--- src/rtl/vedic_8x8.sv ---
// vedic_8x8: unsigned 8x8 Urdhva-Tiryagbhyam multiplier with 16-bit product and >8-bit flag.
// Latency: 3 clocks (operand regs, 4x4 partial products, final combine); one result per clock.
// Backpressure: none, always streaming; a new operand pair is accepted every clock.
module vedic_8x8 (
  input  logic        clk,
  input  logic        rst_n,
  input  logic [7:0]  a,
  input  logic [7:0]  b,
  output logic [15:0] prod,
  output logic        overflow
);

  // 2x2 cell: bit products and two half adders.
  function automatic logic [3:0] vedic_2x2(input logic [1:0] x, input logic [1:0] y);
    logic c1, c2, c3, s1, h1;
    c1 = x[1] & y[0];
    c2 = x[0] & y[1];
    c3 = x[1] & y[1];
    s1 = c1 ^ c2;
    h1 = c1 & c2;
    return {c3 & h1, c3 ^ h1, s1, x[0] & y[0]};
  endfunction

  // 4x4 block: same vertical-crosswise structure as the 8x8 level, built from 2x2 cells.
  function automatic logic [7:0] vedic_4x4(input logic [3:0] x, input logic [3:0] y);
    logic [3:0] q_ll, q_hl, q_lh, q_hh;
    logic [4:0] mid;
    q_ll = vedic_2x2(x[1:0], y[1:0]);
    q_hl = vedic_2x2(x[3:2], y[1:0]);
    q_lh = vedic_2x2(x[1:0], y[3:2]);
    q_hh = vedic_2x2(x[3:2], y[3:2]);
    mid  = {1'b0, q_hl} + {1'b0, q_lh};
    return {4'b0, q_ll} + {1'b0, mid, 2'b0} + {q_hh, 4'b0};
  endfunction

  logic [7:0]  a_q, b_q;
  logic [7:0]  pp_ll, pp_hl, pp_lh, pp_hh;
  logic [7:0]  pp_ll_d, pp_hl_d, pp_lh_d, pp_hh_d;
  logic [8:0]  mid_sum;
  logic [15:0] prod_d;

  always_comb begin
    pp_ll_d = vedic_4x4(a_q[3:0], b_q[3:0]);
    pp_hl_d = vedic_4x4(a_q[7:4], b_q[3:0]);
    pp_lh_d = vedic_4x4(a_q[3:0], b_q[7:4]);
    pp_hh_d = vedic_4x4(a_q[7:4], b_q[7:4]);
  end

  // Middle term kept at 9 bits so the cross-product carry is never lost.
  always_comb begin
    mid_sum = {1'b0, pp_hl} + {1'b0, pp_lh};
    prod_d  = {8'b0, pp_ll} + {3'b0, mid_sum, 4'b0} + {pp_hh, 8'b0};
  end

  always_ff @(posedge clk or negedge rst_n) begin
    if (!rst_n) begin
      a_q      <= '0;
      b_q      <= '0;
      pp_ll    <= '0;
      pp_hl    <= '0;
      pp_lh    <= '0;
      pp_hh    <= '0;
      prod     <= '0;
      overflow <= 1'b0;
    end else begin
      a_q      <= a;
      b_q      <= b;
      pp_ll    <= pp_ll_d;
      pp_hl    <= pp_hl_d;
      pp_lh    <= pp_lh_d;
      pp_hh    <= pp_hh_d;
      prod     <= prod_d;
      overflow <= |prod_d[15:8];
    end
  end

endmodule

--- config.mk ---
export PLATFORM = asap7
export DESIGN_NAME = vedic_8x8
export DESIGN_NICKNAME = d
export VERILOG_FILES = /design/src/rtl/vedic_8x8.sv
export SDC_FILE = /design/constraint.sdc
export NUM_CORES = 1
export LEC_CHECK = 0
export BUFFER_PORTS_ARGS = -buffer_cell BUFx2_ASAP7_75t_R
export CAP_MARGIN = 20
export CORE_MARGIN = 2.5
export CORE_UTILIZATION = 54
export CORNER = BC
export DETAILED_ROUTE_END_ITERATION = 16
export HOLD_SLACK_MARGIN = 5.0
export PLACE_DENSITY = 0.71
export SLEW_MARGIN = 20
export SYNTH_ARGS = -nofsm -noshare
export SYNTH_HDL_FRONTEND = slang
export SYNTH_SLANG_ARGS = --single-unit
--- constraint.sdc ---
# times in ps, capacitances in fF
create_clock -name clk -period 452 [get_ports clk]
set_clock_uncertainty 15 [all_clocks]
set_input_delay 45.2 -clock clk [delete_from_list [all_inputs] [get_ports clk]]
set_output_delay 45.2 -clock clk [all_outputs]
set_load 1 [all_outputs]
==> metrics.yaml, run 1 <==
whs_path_depth: 1
synth_warnings: 1
worst_hold_slack_ps: 15.4
grt_pass1_vias: 3650
pwr-share-seq_pct: 33.5
synth_top_area_cell: "DFFASRHQNx1"
leakage_nw: 40.3
fin_crit_ps: 430
p_int_uw: 544
die_y_um: 15.7
drc: 0
placed_cells: 572
numCtsBuffers: 9
synth_flop_cell: "DFFASRHQNx1"
placement.cell_area_sq_um: 68.0
final_area_sq_um: 73.1
worstReg2RegEnd: "overflow$_DFF_PN0_"
synthCells: 417
antenna_cells: 0
rr_worst_depth: 15
vias_per_cell: 5.94
portBuffers: 34
track_usage_pct: 5.18
comb_power_share_pct: 48.9
gp_congestion: 0.506
layout_setup_ws_ps: 21.5
drive_above_1_share_pct: 40.4
clockBufferDepth: 2
syn_avg_cell_area_sq_um: 0.149
cp-start-kind: "flop"
pwr-share-clk_pct: 17.7
grt_max_degree: 66
min_period_over_period_pct: 95.2
root_buffer: "BUFx4"
num_vias: 3777
ant_nets: 0
wl_m4_um: 74
drt_wl_total_um: 1020
crit-reg2reg-launch: "pp_hl[0]$_DFF_PN0_"
async_reset_ff_share_pct: 100
relSlewSlack_pct: 32.5
slew_violations: 0
grt_pass1_wl_um: 1700
io_pins: 35
worst_pin_slew_ps: 216
synth_comb_area_leader: "simple AND/OR/NAND/NOR gates"
power_density_mw_per_mm2: 11700
wl_m2_um: 380
overflow: 0
drtIter0Drc: 59
status: "finished, final reports clean"
drv_cap: 0
total_power_uw: 854
synth-xor-area-share_pct: 16.1
crit_required_ps: 479
synth.most_common_cell: "DFFASRHQNx1"
crit_fanout: 7
setup_violations: 0
hold_viol_final: 0
finalSetupTns_ps: 0
hold_start: "pp_ll[3]$_DFF_PN0_"
netlist_top_cells_area: "DFFASRHQNx1, XNOR2x2, NOR2x1"
core_sq_um: 109
cts_tree: "done"
area_delta_synth_final_pct: 17.9
critPathArrivalTime_ps: 457
synth_cell_types: 33
fp.dieW_um: 15.7
dieArea_sq_um: 247
rows: 38
htreeDepth: 3
dp_slack_ps: 25.6
drt_pass1_iterations: 4
route.m3.wl_um: 552
synth_compound_area_share_pct: 6.51
wire_per_inst_um: 1.60
fin_cells: 636
initial_utilization_pct: 56.8
synth.top_cell.area_share_pct: 39.7
clk_latency_ps: 46
rsz0062_at_grt: "false"
ir_drop_v: 0.00582
cts_post_setup_buffers_inserted: 0
cts.sinks: 65
utilization_pct: 67.0
fill_cells: 570
synth_simple_gate_area_share_pct: 20.8
hp-class: "reg2reg"
hold_end: "prod[3]$_DFF_PN0_"
switchingPower_uw: 310
dp_hpwl_um: 775
netlist_area_sq_um: 62.0
criticalPathCategory: "reg2reg"
synth_common_cells: "DFFASRHQNx1, INVx1, NOR2x1"
endpoint_kind: "flop"
fmax_ghz: 2.32
worst-r2r-setup-slack_ps: 22
synth_seq_area_share_pct: 39.7
fin_nets: 593
path_clk_slew_ps: 18
synth_seq_cells: 65
synth_adder_area_share_pct: 10.2
p_sw_share_pct: 36.3
## layout by cell type (no fill, tap or decap), drive strengths merged, types with 2 or more instances in the layout
cell | Yosys | final
AND2 | 12 | 12
AND3 | 5 | 5
AND4 | 4 | 4
AO21 | 6 | 6
AO221 | 4 | 4
AOI21 | 2 | 2
BUF | 20 | 93
DFFASRHQN | 65 | 65
FA | 20 | 20
INV | 57 | 63
MAJ | 17 | 17
NAND2 | 8 | 8
NOR2 | 56 | 56
OA21 | 10 | 10
OA211 | 5 | 5
OR2 | 21 | 21
OR3 | 19 | 19
OR4 | 12 | 12
OR5 | 3 | 3
TIEHI | 1 | 65
XNOR2 | 47 | 47
XOR2 | 15 | 15
## power by group through the flow
stage	Clock [mW]	Sequential [mW]	Combinational (mW)
6_report	0.151	0.286	0.417
3_5_place_dp	0	0.292	0.412
3_3_place_gp	0	0.291	0.408
4_1_cts	0.153	0.286	0.421
2_1_floorplan	0	0.275	0.367
5_1_grt	0.161	0.289	0.436
## worst max path at each step
stage | startpoint | to | slack (ps)
6_report | pp_hl[0]$_DFF_PN0_ | overflow$_DFF_PN0_ | 22
2_1_floorplan | pp_hl[0]$_DFF_PN0_ | overflow$_DFF_PN0_ | 40
3_3_place_gp | pp_hl[0]$_DFF_PN0_ | overflow$_DFF_PN0_ | 31
3_5_place_dp | pp_hl[0]$_DFF_PN0_ | overflow$_DFF_PN0_ | 26
4_1_cts | pp_hl[0]$_DFF_PN0_ | overflow$_DFF_PN0_ | 23
5_1_grt | pp_hl[0]$_DFF_PN0_ | overflow$_DFF_PN0_ | 9
## critical path: stages (launching register included)
cell and delay (ps):
DFFASRHQNx1 53, NOR2x1 17, FAx1 37, INVx1 14, FAx1 16, INVx1 12
FAx1 36, AND2x2 31, OA211x2 22, OR5x1 37, OA31x2 19, MAJx2 22
XOR2x2 21, XNOR2x1 16, OR5x1 29, OR4x1 26
## cell families (layout without fill, tap and decap cells)
family,after synthesis,in the layout
AOI/OAI and AO/OA,33,33
xor gates and xnor gates,62,62
adders and majority gates,37,37
buffers and inverters,77,156
DFF,65,65
other,1,65
and+or+nand+nor,142,142
## sequential cells by signal (all words and copies together), names as in the netlist
name      count
b_q           8
overflow      1
prod         16
a_q           8
pp_hh         8
pp_hl         8
pp_ll         8
pp_lh         8
## per-layer routing
layer	up-vias	global-route usage [%]	share of wire [%]
M6	0	0	0
M2	2152	10.4	37
M4	18	2.12	7.3
M5	0	1.02	1.2
M1	1485	-	-
M3	122	11.4	54
M7	-	0	0
## area by class of cell
| type | instances | area (sq um) | area share, % |
|---|---|---|---|
| well taps | 76 | 2.22 | 3.03 |
| multi-input cells | 274 | 33.2 | 45.5 |
| clock inverters | 6 | 0.510 | 0.698 |
| tie cells | 65 | 2.84 | 3.89 |
| flip-flops and latches | 65 | 24.6 | 33.7 |
| inverters | 57 | 2.49 | 3.41 |
| clock buffers | 10 | 1.09 | 1.50 |
| repair buffers | 83 | 6.07 | 8.30 |
## timing repair
action                    CTS  global route
hold buffers               48             0
resized for setup           0             0
hold endpoints to repair   16             0
No activity file was read; power rests on OpenSTA's default activity.
==> run 2, diff against run 1 <==
Settings changed: CORE_UTILIZATION 54 to 60, PLACE_DENSITY 0.71 to 0.77, SKIP_CTS_REPAIR_TIMING from default to 1.
==> metrics.yaml, run 2 (synthesis gave the netlist of run 1 again) <==
status: "finished, final reports clean"  # unchanged
rsz0062_at_grt: "false"  # unchanged
hold_end: "b_q[2]$_DFF_PN0_"  # was prod[3]$_DFF_PN0_
largest_reg_flops: 16  # unchanged
hold_start: "b[2]"  # was pp_ll[3]$_DFF_PN0_
area_delta_synth_final_pct: 18.6  # was 17.9%
hold_viol_final: 0  # unchanged
switchingPower_uw: 323  # was 310 uW
fin_nets: 594  # was 593
fp.dieW_um: 15.2  # was 15.7 um
root_buffer: "BUFx2"  # was BUFx4
track_usage_pct: 5.53  # was 5.18%
slew_violations: 0  # unchanged
rr_worst_depth: 16  # was 15
core_sq_um: 98.2  # was 109 sq um
cp-start-kind: "flop"  # unchanged
drv_cap: 0  # unchanged
fill_cells: 451  # was 570
clk_latency_ps: 49  # was 46 ps
cts_tree: "done"  # unchanged
comb_power_share_pct: 49.7  # was 48.9%
multi_input_area_sq_um: 33.2  # unchanged
numCtsBuffers: 9  # unchanged
setup_violations: 0  # unchanged
finalSetupTns_ps: 0  # unchanged
relSlewSlack_pct: 33.4  # was 32.5%
dp_slack_ps: 24.3  # was 25.6 ps
cts.sinks: 65  # unchanged
pwr-share-clk_pct: 16.5  # was 17.7%
vias_per_cell: 6.15  # was 5.94
most-common-layout-cells: "BUFx2, DFFASRHQNx1, TIEHIx1"  # unchanged
dp_hpwl_um: 794  # was 775 um
whs_path_depth: 4  # was 1
drive_above_1_share_pct: 40.5  # was 40.4%
fmax_ghz: 2.36  # was 2.32 GHz
p_sw_share_pct: 38.2  # was 36.3%
grt_pass1_wl_um: 1670  # was 1700 um
path_clk_slew_ps: 31  # was 18 ps
slowest_stage: "DFFASRHQNx1"  # unchanged
worst-r2r-setup-slack_ps: 29  # was 22 ps
clockBufferDepth: 2  # unchanged
rows: 36  # was 38
crit_family: "simple AND/OR/NAND/NOR gates"  # unchanged
die_y_um: 15.2  # was 15.7 um
crit_required_ps: 484  # was 479 ps
power_density_mw_per_mm2: 11500  # was 11700 mW/mm^2
seq_area_sq_um: 24.6  # unchanged
grt_pass1_vias: 3550  # was 3650
io_pins: 35  # unchanged
drt_wl_total_um: 1070  # was 1020 um
crit_top_cell: "FAx1"  # unchanged
num_vias: 3895  # was 3777
layout_commonest_cell: "BUFx2"  # unchanged
drt_pass1_iterations: 4  # unchanged
antenna_cells: 0  # unchanged
portBuffers: 34  # unchanged
critPathArrivalTime_ps: 455  # was 457 ps
gp_congestion: 0.528  # was 0.506
htreeDepth: 3  # unchanged
crit_start: "pp_lh[0]$_DFF_PN0_"  # was pp_hl[0]$_DFF_PN0_
fin_crit_ps: 423  # was 430 ps
drtIter0Drc: 77  # was 59
leakage_nw: 40.2  # was 40.3 nW
grt_max_degree: 66  # unchanged
endpoint_kind: "flop"  # unchanged
pwr-share-seq_pct: 33.8  # was 33.5%
dieArea_sq_um: 230  # was 247 sq um
p_int_uw: 522  # was 544 uW
overflow: 0  # unchanged
crit_fanout: 5  # was 7
drc: 0  # unchanged
crit_path_max_incr_delay_ps: 57  # was 53 ps
cp_num_buf_inv: 3  # was 2
worst_pin_slew_ps: 213  # was 216 ps
ant_nets: 0  # unchanged
crit-reg2reg-launch: "pp_lh[0]$_DFF_PN0_"  # was pp_hl[0]$_DFF_PN0_
criticalPathCategory: "reg2reg"  # unchanged
initial_utilization_pct: 63.2  # was 56.8%
layout_setup_ws_ps: 29.2  # was 21.5 ps
hp-class: "in2reg"  # was reg2reg
largest-register: "prod"  # unchanged
ir_drop_v: 0.00483  # was 0.00582 V
wire_per_inst_um: 1.68  # was 1.60 um
path_cells: "NOR2x1 -> FAx1 -> INVx1 -> FAx1 -> INVx1 -> FAx1 -> BUFx6f -> OR3x1 -> AND3x1 -> AND5x1 -> OA31x2 -> MAJx2 -> XOR2x2 -> XNOR2x1 -> OR5x1 -> OR4x1"  # was NOR2x1 -> FAx1 -> INVx1 -> FAx1 -> INVx1 -> FAx1 -> AND2x2 -> OA211x2 -> OR5x1 -> OA31x2 -> MAJx2 -> XOR2x2 -> XNOR2x1 -> OR5x1 -> OR4x1
min_period_over_period_pct: 93.5  # was 95.2%
worstReg2RegEnd: "overflow$_DFF_PN0_"  # unchanged
## run 2: cell count changes in the layout (fill, tap and decap cells not counted), sizes merged
| cell | previous run | this run |
|---|---|---|
| INV | 63 | 61 |
| CKINVDC | 0 | 3 |
## run 2: per-stage QoR
stage | power [mW] | utilization, % | area [sq um] | hold WS [ps] | cells
final | 0.844 | 74.9 | 73.5 | 12.9 | 633
after global routing | 0.875 | 74.9 | 73.5 | 9.51 | 633
after CTS | 0.835 | 71.2 | 69.9 | -24.7 | 584
after detailed placement | 0.700 | 69.2 | 67.9 | 16.8 | 568
after global placement | 0.695 | 69.2 | 67.9 | 15.9 | 568
after floorplan | 0.642 | - | 64.8 | 13.3 | 481
## run 2: routing by layer
| metal | global-route usage (%) | wire (um) | up-vias |
|---|---|---|---|
| M5 | 1.22 | 14 | 0 |
| M7 | 0 | 0 | - |
| M4 | 2.65 | 87 | 24 |
| M3 | 12.4 | 611 | 175 |
| M2 | 10.5 | 352 | 2208 |
| M6 | 0 | 0 | 0 |
| M1 | - | - | 1488 |
## run 2: layout make-up
| class | instances | area share [%] |
|---|---|---|
| Clock buffer | 9 | 0.892 |
| Timing Repair Buffer | 84 | 8.45 |
| Clock inverter | 7 | 1.84 |
| Inverter | 57 | 3.39 |
| Sequential cell | 65 | 33.5 |
| Tie cell | 65 | 3.87 |
| Tap cell | 72 | 2.85 |
| Multi-Input combinational cell | 274 | 45.2 |
## run 2: worst max-delay path by stage
stage          depth (start not counted)            endpoint  slack [ps]
2_1_floorplan                         15  overflow$_DFF_PN0_          40
3_3_place_gp                          15  overflow$_DFF_PN0_          30
3_5_place_dp                          15  overflow$_DFF_PN0_          24
4_1_cts                               15  overflow$_DFF_PN0_          16
5_1_grt                               16  overflow$_DFF_PN0_          16
6_report                              16  overflow$_DFF_PN0_          29
## run 2: worst min-delay path, cell delays in order
cell	delay, ps
BUFx2	10
BUFx2	12
BUFx2	12
BUFx2	13
## run 2: power groups by stage
stage / sequential (mW) / clock, mW / combinational, mW
floorplan: 0.275 / 0 / 0.367
global placement: 0.290 / 0 / 0.405
detailed placement: 0.291 / 0 / 0.409
finish: 0.285 / 0.139 / 0.420
CTS: 0.285 / 0.140 / 0.410
global route: 0.288 / 0.147 / 0.439
==> run 3, diff against run 2 <==
Settings changed: CORE_UTILIZATION 60 to 34, PLACE_DENSITY 0.77 to 0.48.
==> metrics.yaml, run 3 (synthesis gave the netlist of run 1 again) <==
status: "finished, final reports clean"  # unchanged
area_delta_synth_final_pct: 19.6  # was 18.6%
portBuffers: 34  # unchanged
dp_hpwl_um: 852  # was 794 um
crit_family: "simple AND/OR/NAND/NOR gates"  # unchanged
crit_top_cell: "FAx1"  # unchanged
numCtsBuffers: 9  # unchanged
vias_per_cell: 5.56  # was 6.15
utilization_pct: 41.7  # was 74.9%
fp.dieW_um: 18.5  # was 15.2 um
endpoint_kind: "flop"  # unchanged
fmax_ghz: 2.41  # was 2.36 GHz
grt_max_degree: 66  # unchanged
rows: 49  # was 36
leakage_nw: 40.7  # was 40.2 nW
largest-register: "prod"  # unchanged
fill_cells: 900  # was 451
clockBufferDepth: 2  # unchanged
hp-class: "reg2reg"  # was in2reg
seq_area_sq_um: 24.6  # unchanged
path_cells: "NOR2x1 -> FAx1 -> INVx1 -> FAx1 -> INVx1 -> FAx1 -> BUFx3 -> OR3x1 -> AND3x1 -> AND5x1 -> OA31x2 -> MAJx2 -> XOR2x2 -> XNOR2x1 -> OR5x1 -> OR4x1"  # was NOR2x1 -> FAx1 -> INVx1 -> FAx1 -> INVx1 -> FAx1 -> BUFx6f -> OR3x1 -> AND3x1 -> AND5x1 -> OA31x2 -> MAJx2 -> XOR2x2 -> XNOR2x1 -> OR5x1 -> OR4x1
total_power_uw: 882  # was 844 uW
criticalPathCategory: "reg2reg"  # unchanged
layout_commonest_cell: "BUFx2"  # unchanged
drtIter0Drc: 78  # was 77
initial_utilization_pct: 34.9  # was 63.2%
antenna_cells: 0  # unchanged
relSlewSlack_pct: 30.5  # was 33.4%
drc: 0  # unchanged
ir_drop_v: 0.00244  # was 0.00483 V
drt_pass1_iterations: 4  # unchanged
clk_latency_ps: 47  # was 49 ps
gp_congestion: 0.541  # was 0.528
htreeDepth: 3  # unchanged
slowest_stage: "DFFASRHQNx1"  # unchanged
crit_fanout: 5  # unchanged
most-common-layout-cells: "BUFx2, DFFASRHQNx1, TIEHIx1"  # unchanged
largest_reg_flops: 16  # unchanged
rsz0062_at_grt: "false"  # unchanged
cp-start-kind: "flop"  # unchanged
overflow: 0  # unchanged
wire_per_inst_um: 1.65  # was 1.68 um
crit_required_ps: 479  # was 484 ps
critPathArrivalTime_ps: 441  # was 455 ps
hold_viol_final: 0  # unchanged
drv_cap: 0  # unchanged
drive_above_1_share_pct: 40.6  # was 40.5%
multi_input_area_sq_um: 33.2  # unchanged
cts.sinks: 65  # unchanged
fin_crit_ps: 414  # was 423 ps
fin_nets: 595  # was 594
dieArea_sq_um: 342  # was 230 sq um
grt_pass1_wl_um: 1710  # was 1670 um
io_pins: 35  # unchanged
ant_nets: 0  # unchanged
num_vias: 3672  # was 3895
crit_path_max_incr_delay_ps: 54  # was 57 ps
die_y_um: 18.5  # was 15.2 um
min_period_over_period_pct: 91.7  # was 93.5%
path_clk_slew_ps: 17  # was 31 ps
grt_pass1_vias: 3340  # was 3550
setup_violations: 0  # unchanged
drt_wl_total_um: 1090  # was 1070 um
cp_num_buf_inv: 3  # unchanged
finalSetupTns_ps: 0  # unchanged
core_sq_um: 178  # was 98.2 sq um
root_buffer: "BUFx4"  # was BUFx2
worst_pin_slew_ps: 222  # was 213 ps
track_usage_pct: 3.91  # was 5.53%
cts_tree: "done"  # unchanged
slew_violations: 0  # unchanged
power_density_mw_per_mm2: 11900  # was 11500 mW/mm^2
[run 3: cell count changes in the layout (fill, tap and decap cells not counted), moves of 2 or more]
cell / before / now
BUFx12: 0 / 2
BUFx2: 91 / 83
BUFx3: 1 / 3
BUFx4: 0 / 9
CKINVDCx5p33: 2 / 0
INVx3: 0 / 2
INVx4: 3 / 0
[run 3: cell type report]
cell class,instances,share of cell area [%]
tie,65,3.83
multi-input combinational,274,44.8
tap,98,3.85
inverter,57,3.36
timing repair buffer,85,8.41
sequential,65,33.2
clock inverter,3,0.334
clock buffer,13,2.20
[run 3: where the power goes]
group,total (mW),internal (mW),switching [mW]
sequential,0.285,0.245,0.0400
clock,0.175,0.0937,0.0811
combinational,0.422,0.236,0.185
total,0.881,0.575,0.306
[run 3: final timing paths]
path	startpoint	endpoint	slack, ps	cells after the start
max in group asynchronous	rst_n	b_q[5]$_DFF_PN0_	353	1
worst min-delay path	pp_ll[1]$_DFF_PN0_	prod[1]$_DFF_PN0_	14	1
min in group asynchronous	rst_n	prod[14]$_DFF_PN0_	25	1
worst min register to register	pp_ll[1]$_DFF_PN0_	prod[1]$_DFF_PN0_	14	1
worst max register to register	pp_hl[0]$_DFF_PN0_	overflow$_DFF_PN0_	38	16
worst max-delay path	pp_hl[0]$_DFF_PN0_	overflow$_DFF_PN0_	38	16
[run 3: metrics by stage]
step / setup WS [ps] / hold slack [ps] / instances / cell area (sq um)
3_5_place_dp: 39.9 / 16.5 / 596 / 68.8
5_1_grt: 20.3 / 13.1 / 660 / 74.2
3_3_place_gp: 45.0 / 16.0 / 596 / 68.8
6_report: 37.5 / 14.2 / 660 / 74.2
2_1_floorplan: 39.5 / 13.3 / 481 / 64.8
4_1_cts: 36.1 / -21.8 / 612 / 70.7
[run 3: per-layer routing]
metal	up-vias	routed length [um]	track usage, %
M7	-	0	0
M1	1490	-	-
M2	2058	429	7.98
M6	0	0	0
M5	0	21	0.921
M3	105	565	8.01
M4	19	72	2.10
